### src/rtl/mant_mul_initiator.sv
`default_nettype none
// ============================================================================
// Module   : mant_mul_initiator
// Purpose  : Self-checking traffic source for the mantissa-multiplier
//            valid/ready interface. Draws normalized N-bit operand pairs
//            from a 32-bit LFSR, issues them on the operand channel,
//            collects the 2N-bit products on the result channel and counts
//            matches / mismatches against an internally computed product.
// Ports    : clk, rst            - clock, synchronous active-high reset
//            start               - run start pulse (honoured in IDLE/DONE)
//            A, B, in_valid      - operand channel (out), in_ready (in)
//            res_data, res_valid - result channel (in), res_ready (out)
//            busy, done          - run status
//            pass_count, err_count, first_err_idx - run results
// Revision : 1.0 - initial release
// ============================================================================
module mant_mul_initiator #(
    parameter int          N       = 11,
    parameter int          NUM_OPS = 16,
    parameter logic [31:0] SEED    = 32'h0000_0001,
    localparam int         CW      = $clog2(NUM_OPS + 1)
) (
    input  logic            clk,
    input  logic            rst,
    input  logic            start,
    output logic [N-1:0]    A,
    output logic [N-1:0]    B,
    output logic            in_valid,
    input  logic            in_ready,
    input  logic [2*N-1:0]  res_data,
    input  logic            res_valid,
    output logic            res_ready,
    output logic            busy,
    output logic            done,
    output logic [CW-1:0]   pass_count,
    output logic [CW-1:0]   err_count,
    output logic [CW-1:0]   first_err_idx
);

    // A zero seed would lock the LFSR, so it is replaced by 1.
    localparam logic [31:0]   C_SEED = (SEED == 32'd0) ? 32'd1 : SEED;
    localparam logic [CW-1:0] C_ONE  = CW'(1);
    localparam logic [CW-1:0] C_LAST = CW'(NUM_OPS - 1);
    localparam logic [CW-1:0] C_ALL1 = '1;

    // Operands derived from the seed, used when a run (re)starts.
    localparam logic [N-1:0]  C_A_SEED = {1'b1, C_SEED[N-2:0]};
    localparam logic [N-1:0]  C_B_SEED = {1'b1, C_SEED[2*N-3:N-1]};

    typedef enum logic [1:0] {
        S_IDLE    = 2'd0,
        S_ISSUE   = 2'd1,
        S_COLLECT = 2'd2,
        S_DONE    = 2'd3
    } state_t;

    state_t          r_state;
    logic [31:0]     r_lfsr;
    logic [2*N-1:0]  r_exp;
    logic [CW-1:0]   r_op_idx;

    logic [31:0]     w_lfsr_next;
    logic [N-1:0]    w_a_next;
    logic [N-1:0]    w_b_next;
    logic [2*N-1:0]  w_prod;
    logic            w_match;
    logic            w_last;

    // Fibonacci LFSR x^32+x^22+x^2+x+1, shifting left into bit 0.
    assign w_lfsr_next = {r_lfsr[30:0], r_lfsr[31] ^ r_lfsr[21] ^ r_lfsr[1] ^ r_lfsr[0]};

    // Operands for the next pair come from the advanced LFSR state, so they
    // are ready on the outputs the cycle after the operand handshake.
    assign w_a_next = {1'b1, w_lfsr_next[N-2:0]};
    assign w_b_next = {1'b1, w_lfsr_next[2*N-3:N-1]};

    // Zero-extend before multiplying so the full 2N-bit product is kept.
    assign w_prod  = {{N{1'b0}}, A} * {{N{1'b0}}, B};
    assign w_match = (res_data == r_exp);
    assign w_last  = (r_op_idx == C_LAST);

    always_ff @(posedge clk) begin
        if (rst) begin
            r_state       <= S_IDLE;
            r_lfsr        <= C_SEED;
            r_exp         <= '0;
            r_op_idx      <= '0;
            A             <= '0;
            B             <= '0;
            in_valid      <= 1'b0;
            res_ready     <= 1'b0;
            busy          <= 1'b0;
            done          <= 1'b0;
            pass_count    <= '0;
            err_count     <= '0;
            first_err_idx <= C_ALL1;
        end else begin
            case (r_state)
                S_IDLE, S_DONE: begin
                    if (start) begin
                        r_state       <= S_ISSUE;
                        r_lfsr        <= C_SEED;
                        r_op_idx      <= '0;
                        A             <= C_A_SEED;
                        B             <= C_B_SEED;
                        in_valid      <= 1'b1;
                        busy          <= 1'b1;
                        done          <= 1'b0;
                        pass_count    <= '0;
                        err_count     <= '0;
                        first_err_idx <= C_ALL1;
                    end
                end

                S_ISSUE: begin
                    // in_valid is high throughout this state, so in_ready
                    // alone marks the operand handshake.
                    if (in_ready) begin
                        r_state   <= S_COLLECT;
                        r_exp     <= w_prod;
                        r_lfsr    <= w_lfsr_next;
                        A         <= w_a_next;
                        B         <= w_b_next;
                        in_valid  <= 1'b0;
                        res_ready <= 1'b1;
                    end
                end

                S_COLLECT: begin
                    if (res_valid) begin
                        res_ready <= 1'b0;
                        r_op_idx  <= r_op_idx + C_ONE;
                        if (w_match) begin
                            pass_count <= pass_count + C_ONE;
                        end else begin
                            err_count <= err_count + C_ONE;
                            // Only the first mismatch of the run is recorded.
                            if (err_count == '0) begin
                                first_err_idx <= r_op_idx;
                            end
                        end
                        if (w_last) begin
                            r_state <= S_DONE;
                            busy    <= 1'b0;
                            done    <= 1'b1;
                        end else begin
                            r_state  <= S_ISSUE;
                            in_valid <= 1'b1;
                        end
                    end
                end

                default: begin
                    r_state <= S_IDLE;
                end
            endcase
        end
    end

endmodule
`default_nettype wire

### config.mk
export PLATFORM = asap7
export DESIGN_NAME = mant_mul_initiator
export DESIGN_NICKNAME = d
export VERILOG_FILES = /design/src/rtl/mant_mul_initiator.sv
export SDC_FILE = /design/constraint.sdc
export NUM_CORES = 1
export LEC_CHECK = 0
export BUFFER_PORTS_ARGS = -buffer_cell BUFx2_ASAP7_75t_R
export CORE_MARGIN = 1
export CORE_UTILIZATION = 49
export CORNER = WC
export DETAILED_ROUTE_END_ITERATION = 12
export PLACE_DENSITY = 0.77
export SLEW_MARGIN = 20
export SYNTH_ARGS = -nofsm -noshare
export SYNTH_HDL_FRONTEND = slang
export SYNTH_SLANG_ARGS = --single-unit
### constraint.sdc
# times in ps, capacitances in fF
create_clock -name clk -period 1240 [get_ports clk]
set_input_delay 372 -clock clk [delete_from_list [all_inputs] [get_ports clk]]
set_output_delay 372 -clock clk [all_outputs]
set_load 1 [all_outputs]
-- Word-level counts from Yosys, hierarchy flattened
Cells that the tools add are included.
W data, S select, Z words.
- bits in registers: 102
- bits of input ports: 27
- output and inout port bits: 41
- logic and storage cells: 92
- add/sub/neg operators: 3
- multipliers: 1
- eq/ne operators: 13
- muxes and demuxes: 43
- bitwise gates (word level): 3
- reductions and logical operators: 16
- operators by type and width (kind ; count):
    $mux W32 ; 2
    $pmux W32 S2 ; 1
    $mux W5 ; 10
    $mux W11 ; 4
    $pmux W11 S2 ; 2
    $pmux W5 S2 ; 4
    $eq A22 B22 Y1 ; 1
    $mul A11 B11 Y22 ; 1
    $ne A2 B2 Y1 const B ; 8
    $reduce_and A4 Y1 ; 4
    $add A5 B1 Y5 const B ; 3
    $reduce_and A3 Y1 ; 4
    $mux W1 ; 11
    $mux W2 ; 4
    $pmux W1 S2 ; 3
    $pmux W2 S3 ; 1
    $reduce_bool A2 Y1 ; 3
    $eq A5 B4 Y1 const B ; 1
    $logic_not A5 Y1 ; 1
    $reduce_and A5 Y1 ; 1
    $eq A2 B2 Y1 const B ; 2
    $pmux W1 S3 ; 1
    $xor A1 B1 Y1 ; 3
    $eq A2 B1 Y1 const B ; 1
    other kinds (3) ; 3

-- Longest topological paths before layout
Gate-level depths: netlist of run 1.
- word-level depth: 5
- gate-level depth with buffers: 22
- gate-level depth less buffers: 20

-- Worst setup path before layout of run 1
Ideal clock, no wire load.
- path kind: reg2reg
- from: register B[2]
- to: register r_exp[17]
- setup time: 27.6 ps
- arrival: 1114.7 ps
- data required time: 1212.4 ps
- path slack: 97.7 ps
- cell stages (with the launch flop): 22
- path buffers: 3
- period minus slack after synthesis: 1142.3 ps
- cell sequence: DFFHQNx1 BUFx2 BUFx2 NOR2x1 FAx1 INVx1 FAx1 INVx1 FAx1 INVx1 FAx1 INVx1 FAx1 XNOR2x2 AO221x1 AOI22x1 AO221x1 AOI22x1 XNOR2x2 NAND2x1 OA211x2 BUFx2
- word-level cells in the longest chain between the ends: 1
- ends and longest elaborated chain (what ; line ; RTL):
    from (decl) ; 27 ; output logic [N-1:0] B,
    from (signal assigned) ; 123 ; B <= w_b_next;
    $mul A11 B11 Y22 ; 78 ; assign w_prod = {{N{1'b0}}, A} * {{N{1'b0}}, B};
    to (signal assigned) ; 120 ; r_exp <= w_prod;
    to (decl) ; 59 ; logic [2*N-1:0] r_exp;
Every way passes these cells.
A chain may end at the register's enable or synchronous reset.

-- Worst setup path after layout of run 1
- from: register A[3]
- to: register r_exp[20]
- word-level cells in the longest chain between the ends: 1
- ends and longest elaborated chain (what ; line ; RTL):
    from (decl) ; 26 ; output logic [N-1:0] A,
    from (signal assigned) ; 122 ; A <= w_a_next;
    $mul A11 B11 Y22 ; 78 ;
Every way passes these cells.

==> out/metrics.csv, run 1 <==
metric,value,unit
portBuffers,67,
cts_made_buffers,9,
dpl.cell_count,1162,
cts_resized,0,
clockBufferDepth,2,
grt_pass1_wl,3770,um
die_width,17.7,um
synth_warnings,1,
maxSlewHeadroom,21.5,%
drc,0,
ys_seq_elements,82,
yosysSeqAreaShare,19.8,%
core,241,um^2
area_growth,4.78,%
h-tree-depth,3,
wirelength,2290,um
dieArea,313,um^2
syn_nets,1153,
die_h,17.7,um
boundaryPins,68,
r2r_start,A[3],
tightest_slew,251,ps
crit_slowest_cell,FAx1,
cp_max_fo,12,
cts_root_buf,BUFx4,
grt_pass1_vias,7536,
cpPeakStageDelay,178,ps
ir_worst_vdd,1.13,mV
vias,8304,
layout.nets,1164,
start_util,50.1,%
final_hold_viol_count,0,
crit_type,flip-flop to flip-flop,
via_per_inst,7.02,
grt-ovfl-total,0,
finClkSkew,8.51,ps
hp-start,busy,
post_drt_wl_per_cell,1.93,um
cp-startpoint,A[3],
cp_data_required_time,1339,ps
netlist_instances,1053,
avgSynthCellArea,0.115,um^2
pwr-share-comb,28.7,%
ff2ff_setup_slack,54,ps
syn_area,121,um^2
start_kind,flip-flop,
cts_tree,done,
p_int,0.110,mW
outcome,finished clean,
switching_power,0.0602,mW
rsz0062_at_grt,false,
setup_violations,0,
fmax,843,MHz
layout_setup_ws,53.9,ps
layout-drive-gt1-share,35.1,%
firstDrtPassIters,4,
routabilityCongestion,0.589,
final_util,52.5,%
p_clk_share,27.8,%
worst_setup_path_end_kind,flip-flop,
first_iter_violations,198,
drv_slew,0,
place_area,124,um^2
crit_chain,NOR2x1 -> FAx1 -> INVx1 -> FAx1 -> INVx1 -> FAx1 -> INVx1 -> FAx1 -> INVx1 -> FAx1 -> XOR2x2 -> AO32x1 -> AOI21x1 -> OA211x2 -> OA21x2 -> OA22x2 -> OA211x2 -> AO221x1,
clk_pin_slew,49,ps
switching_share,35.0,%
post-place-ws,61.0,ps
final_cell_area,127,um^2
cp_data_arrival_time,1285,ps
postCtsSetupBuffers,0,
clock_latency,101,ps
leakage,1710,nW
grt_max_degree,62,
maxCapViolCount,0,
hpwlAfterDp,1770,um
final_cells,1183,
synth_cell_type_count,41,
fin_setup_tns,0,ps
crit_top_cell,FAx1,
grtUsageTotal,9.02,%
period_share,95.7,%
diodes,0,
power_density,1360,mW/mm^2
min_period,1186,ps
antenna_left,0,
num_rows,57,
p_seq_share,43.5,%
clock-sinks,82,
hp-class,flip-flop to flip-flop,
cts_hold_buf,0,
[power by group through the flow]
stage | clock, mW | combinational (mW) | sequential, mW
final | 0.0478 | 0.0493 | 0.0747
after global placement | 0 | 0.0488 | 0.0774
after floorplan | 0 | 0.0450 | 0.0755
after CTS | 0.0476 | 0.0493 | 0.0747
after global routing | 0.0499 | 0.0518 | 0.0751
after detailed placement | 0 | 0.0492 | 0.0775
[logic make-up (layout without fill, tap and decap cells)]
family	Yosys count	after routing	synth area share [%]
adder cells (fa/ha/maj)	86	86	13.8
flip-flops	82	82	19.8
AND/OR/NAND/NOR	338	338	25.0
AO/OA/AOI/OAI	172	172	16.3
XOR/XNOR	90	90	12.0
buffers and inverters	285	301	13.1
[layer usage]
metal  up-vias  wire, um  global-route usage (%)
M2        4625       905                    22.8
M5           0        40                    2.00
M7           -         0                       0
M4          41       238                    2.12
M3         478      1100                    17.2
M6           0         0                       0
M1        3160         -                       -
[Yosys cell counts]
cell type / n / share of area (%)
BUFx3: 2 / 0.14
XNOR2x2: 47 / 6.2
OA33x2: 1 / 0.12
OR2x2: 28 / 2.0
AO32x1: 4 / 0.39
OA211x2: 43 / 4.2
DFFHQNx1: 82 / 20
AO21x1: 25 / 1.8
NOR3x1: 1 / 0.13
XNOR2x1: 2 / 0.29
INVx3: 1 / 0.060
OR4x1: 14 / 1.2
NAND3x1: 1 / 0.13
AOI22x1: 6 / 0.72
OR5x1: 3 / 0.29
AOI221x1: 2 / 0.34
OA21x2: 47 / 4.0
AND5x1: 1 / 0.097
OR2x6: 1 / 0.14
AND3x1: 13 / 0.94
MAJx2: 13 / 1.4
INVx2: 2 / 0.097
OR3x1: 66 / 4.8
AOI211x1: 6 / 0.87
NAND2x1: 42 / 3.0
AO221x1: 4 / 0.48
AND4x2: 1 / 0.097
BUFx2: 100 / 6.0
XOR2x2: 41 / 5.4
OA22x2: 4 / 0.48
AND4x1: 6 / 0.51
FAx1: 73 / 12
AO22x1: 4 / 0.43
BUFx4f: 1 / 0.097
BUFx6f: 2 / 0.24
NOR2x1: 136 / 9.9
AND2x2: 25 / 1.8
INVx1: 177 / 6.4
OAI21x1: 10 / 0.97
AOI21x1: 14 / 1.4
OAI22x1: 2 / 0.24
[path summary, 6_finish.rpt]
path / depth (start not counted) / endpoint
setup / recovery: 18 / r_exp[20]
hold / removal: 1 / busy
hold reg to reg: 1 / busy
setup reg to reg: 18 / r_exp[20]
[cells in the final DEF, fill, tap and decap left out, types with 42 or more instances in the layout]
cell        n
OA21x2     47
XNOR2x2    47
BUFx2      96
NAND2x1    42
FAx1       73
OR3x1      66
NOR2x1    136
OA211x2    43
INVx1     177
DFFHQNx1   82
[worst max-delay path, delay by kind of cell, from the launching register on]
kind / cells / cell delay (ps)
AND/OR/NAND/NOR: 1 / 57
XOR/XNOR: 1 / 90
AO/OA/AOI/OAI: 7 / 307
buffers and inverters: 4 / 120
flip-flops: 1 / 162
adder cells (fa/ha/maj): 5 / 443
[flip-flops by register name, summed over array words and instances, names as in the netlist]
register	count
in_valid	1
A	11
busy	1
first_err_idx	5
r_lfsr	13
r_exp	22
pass_count	5
r_state	2
B	10
res_ready	1
r_op_idx	5
err_count	5
done	1
[through the flow]
stage	power, mW	hold slack [ps]
2_1_floorplan	0.121	82.8
3_3_place_gp	0.126	86.6
3_5_place_dp	0.127	89.4
4_1_cts	0.172	90.1
5_1_grt	0.177	94.5
6_report	0.172	88.8
[area by class of cell]
type	count	area, um^2
clock buffers	10	1.36
clock inverters	6	1.17
fillers	1272	114
inverters	180	7.93
multi-input cells	686	81.0
flip-flops and latches	82	23.9
well taps	114	3.32
repair buffers	105	7.80
Note: power is estimated with default switching activity, not from simulation.
==> inputs of run 2 (changes only) <==
--- a/config.mk
+++ b/config.mk
@@ -7,10 +7,10 @@
 export LEC_CHECK = 0
 export BUFFER_PORTS_ARGS = -buffer_cell BUFx2_ASAP7_75t_R
 export CORE_MARGIN = 1
-export CORE_UTILIZATION = 49
+export CORE_UTILIZATION = 60
 export CORNER = WC
 export DETAILED_ROUTE_END_ITERATION = 12
-export PLACE_DENSITY = 0.77
+export PLACE_DENSITY = 0.89
 export SLEW_MARGIN = 20
 export SYNTH_ARGS = -nofsm -noshare
 export SYNTH_HDL_FRONTEND = slang
==> run 2 against run 1 <==
Against the previous run:
- sequential share of layout area fell by 0.059 points
- global-route usage rose by 1.8 points
- clock skew rose by 1.2 ps
- setup slack got worse by 13 ps
- largest power group unchanged
- cell count fell by 0.93%
- hold slack got worse by 0.67 ps
- combinational power rose by 2%
- flip-flop and latch count did not move
- utilization rose by 11 points
- critical path type unchanged
- first-iteration DRC count rose by 17%
==> out/metrics.csv, run 2 (synthesized netlist as in run 1, its figures left out) <==
metric,value,unit
outcome,finished clean,
cp_data_required_time,1336,ps
min_period,1199,ps
top_regs,"r_exp: 22 flops, r_lfsr: 13 flops, A: 11 flops",
grt_util_m2,25.4,%
antenna_left,0,
vias,8513,
power,0.172,mW
layout-drive-gt1-share,35.0,%
hp-class,flip-flop to flip-flop,
first_iter_violations,231,
most-common-layout-cells,"INVx1 (177), NOR2x1 (136), BUFx2 (96), DFFHQNx1 (82), FAx1 (73)",
leakage,1720,nW
period_share,96.7,%
r2r_end,r_exp[20],
cts_tree,done,
start_util,60.8,%
r2r_cells,18,
maxCapViolCount,0,
grt_use_m4,3.11,%
crit_type,flip-flop to flip-flop,
dieArea,262,um^2
p_seq_share,43.2,%
final_util,63.9,%
firstDrtPassIters,4,
ff2ff_setup_slack,41,ps
core,199,um^2
hpwlAfterDp,1810,um
fmax,834,MHz
die_h,16.2,um
worstHoldPathCells,1,
finClkSkew,9.73,ps
die_width,16.2,um
ir_worst_vdd,0.783,mV
p_int,0.110,mW
tightest_slew,235,ps
drv_slew,0,
pwr-share-comb,29.4,%
wirelength,2330,um
grt-ovfl-total,0,
gr-max-usage-layer,M2,
fin_setup_tns,0,ps
switching_power,0.0593,mW
cts_made_buffers,9,
start_kind,flip-flop,
clockBufferDepth,2,
rsz0062_at_grt,false,
largest-register,r_exp,
layout_setup_ws,41.4,ps
p_clk_share,27.4,%
final_hold_viol_count,0,
switching_share,34.6,%
power_density,1350,mW/mm^2
r2r_start,B[5],
final_cells,1172,
fillers,947,
worst_setup_path_end_kind,flip-flop,
clock_latency,100,ps
grt_max_degree,62,
portBuffers,67,
cp_max_fo,13,
num_rows,52,
maxSlewHeadroom,26.7,%
layout.nets,1163,
dpl.cell_count,1151,
routabilityCongestion,0.614,
via_per_inst,7.26,
post-place-ws,45.3,ps
largest_reg_flops,22,
post_drt_wl_per_cell,1.99,um
crit_end,r_exp[20],
boundaryPins,68,
cts_root_buf,BUFx4,
cts_resized,0,
clock-sinks,82,
cp_data_arrival_time,1295,ps
diodes,0,
grt_pass1_vias,7820,
final_common_cell,INVx1,
use_m3,21.7,%
area_growth,5.11,%
cp-startpoint,B[5],
h-tree-depth,3,
setup_violations,0,
grt_pass1_wl,3760,um
drc,0,
clk_pin_slew,50,ps
grtUsageTotal,10.8,%
run 2: changes by cell type in the layout (fill, tap and decap cells not counted), moves of 2 or more:
cell          before  now
BUFx12f            0    2
BUFx3              8    5
CKINVDCx5p33       0    2
INVx6              4    2
run 2: worst min path at each step:
| stage | end | start | slack (ps) |
|---|---|---|---|
| 3_3_place_gp | busy | busy | 86 |
| 6_report | busy | busy | 88 |
| 4_1_cts | busy | busy | 88 |
| 3_5_place_dp | busy | busy | 88 |
| 2_1_floorplan | busy | busy | 83 |
| 5_1_grt | busy | busy | 94 |
run 2: what timing repair did:
item / CTS / global route
setup buffers: 0 / 1
hold buffers: 0 / 0
setup endpoints to repair: 0 / 1
run 2: per-layer routing:
metal  part of all wire, %  vias to the layer above  routed length (um)
M3                      50                      570                1160
M7                       0                        -                   0
M6                       0                        0                   0
M2                      35                     4742                 817
M1                       -                     3159                   -
M4                      13                       42                 307
M5                     2.0                        0                  47
run 2: metrics by stage:
step | hold slack (ps) | cell area (um^2)
2_1_floorplan | 82.8 | 121
3_3_place_gp | 86.0 | 123
3_5_place_dp | 88.2 | 123
4_1_cts | 88.4 | 126
5_1_grt | 94.2 | 127
6_report | 88.1 | 127
run 2: power by group through the flow:
| stage | Sequential (mW) | Combinational [mW] | Clock [mW] |
|---|---|---|---|
| CTS | 0.0741 | 0.0493 | 0.0470 |
| floorplan | 0.0755 | 0.0450 | 0 |
| finish | 0.0742 | 0.0505 | 0.0469 |
| detailed placement | 0.0769 | 0.0491 | 0 |
| global route | 0.0745 | 0.0528 | 0.0490 |
| global placement | 0.0767 | 0.0487 | 0 |
run 2: critical path, stage by stage, from the launching register on:
cell and delay [ps]:
DFFHQNx1 169, NOR2x1 63, FAx1 51, INVx1 33
FAx1 83, INVx1 31, FAx1 65, INVx1 29
FAx1 60, INVx1 30, FAx1 176, XOR2x2 90
AO32x1 43, AOI21x1 23, OA211x2 59, OA21x2 43
OA22x2 44, OA211x2 49, AO221x1 47
run 2: area by class of cell:
class / instances / area (um^2) / area share (%)
clock buffer: 10 / 1.36 / 1.07
clock inverter: 6 / 1.55 / 1.22
inverter: 180 / 7.93 / 6.25
multi-input combinational: 686 / 81.0 / 63.8
sequential: 82 / 23.9 / 18.8
tap: 104 / 3.03 / 2.39
timing repair buffer: 104 / 8.11 / 6.39
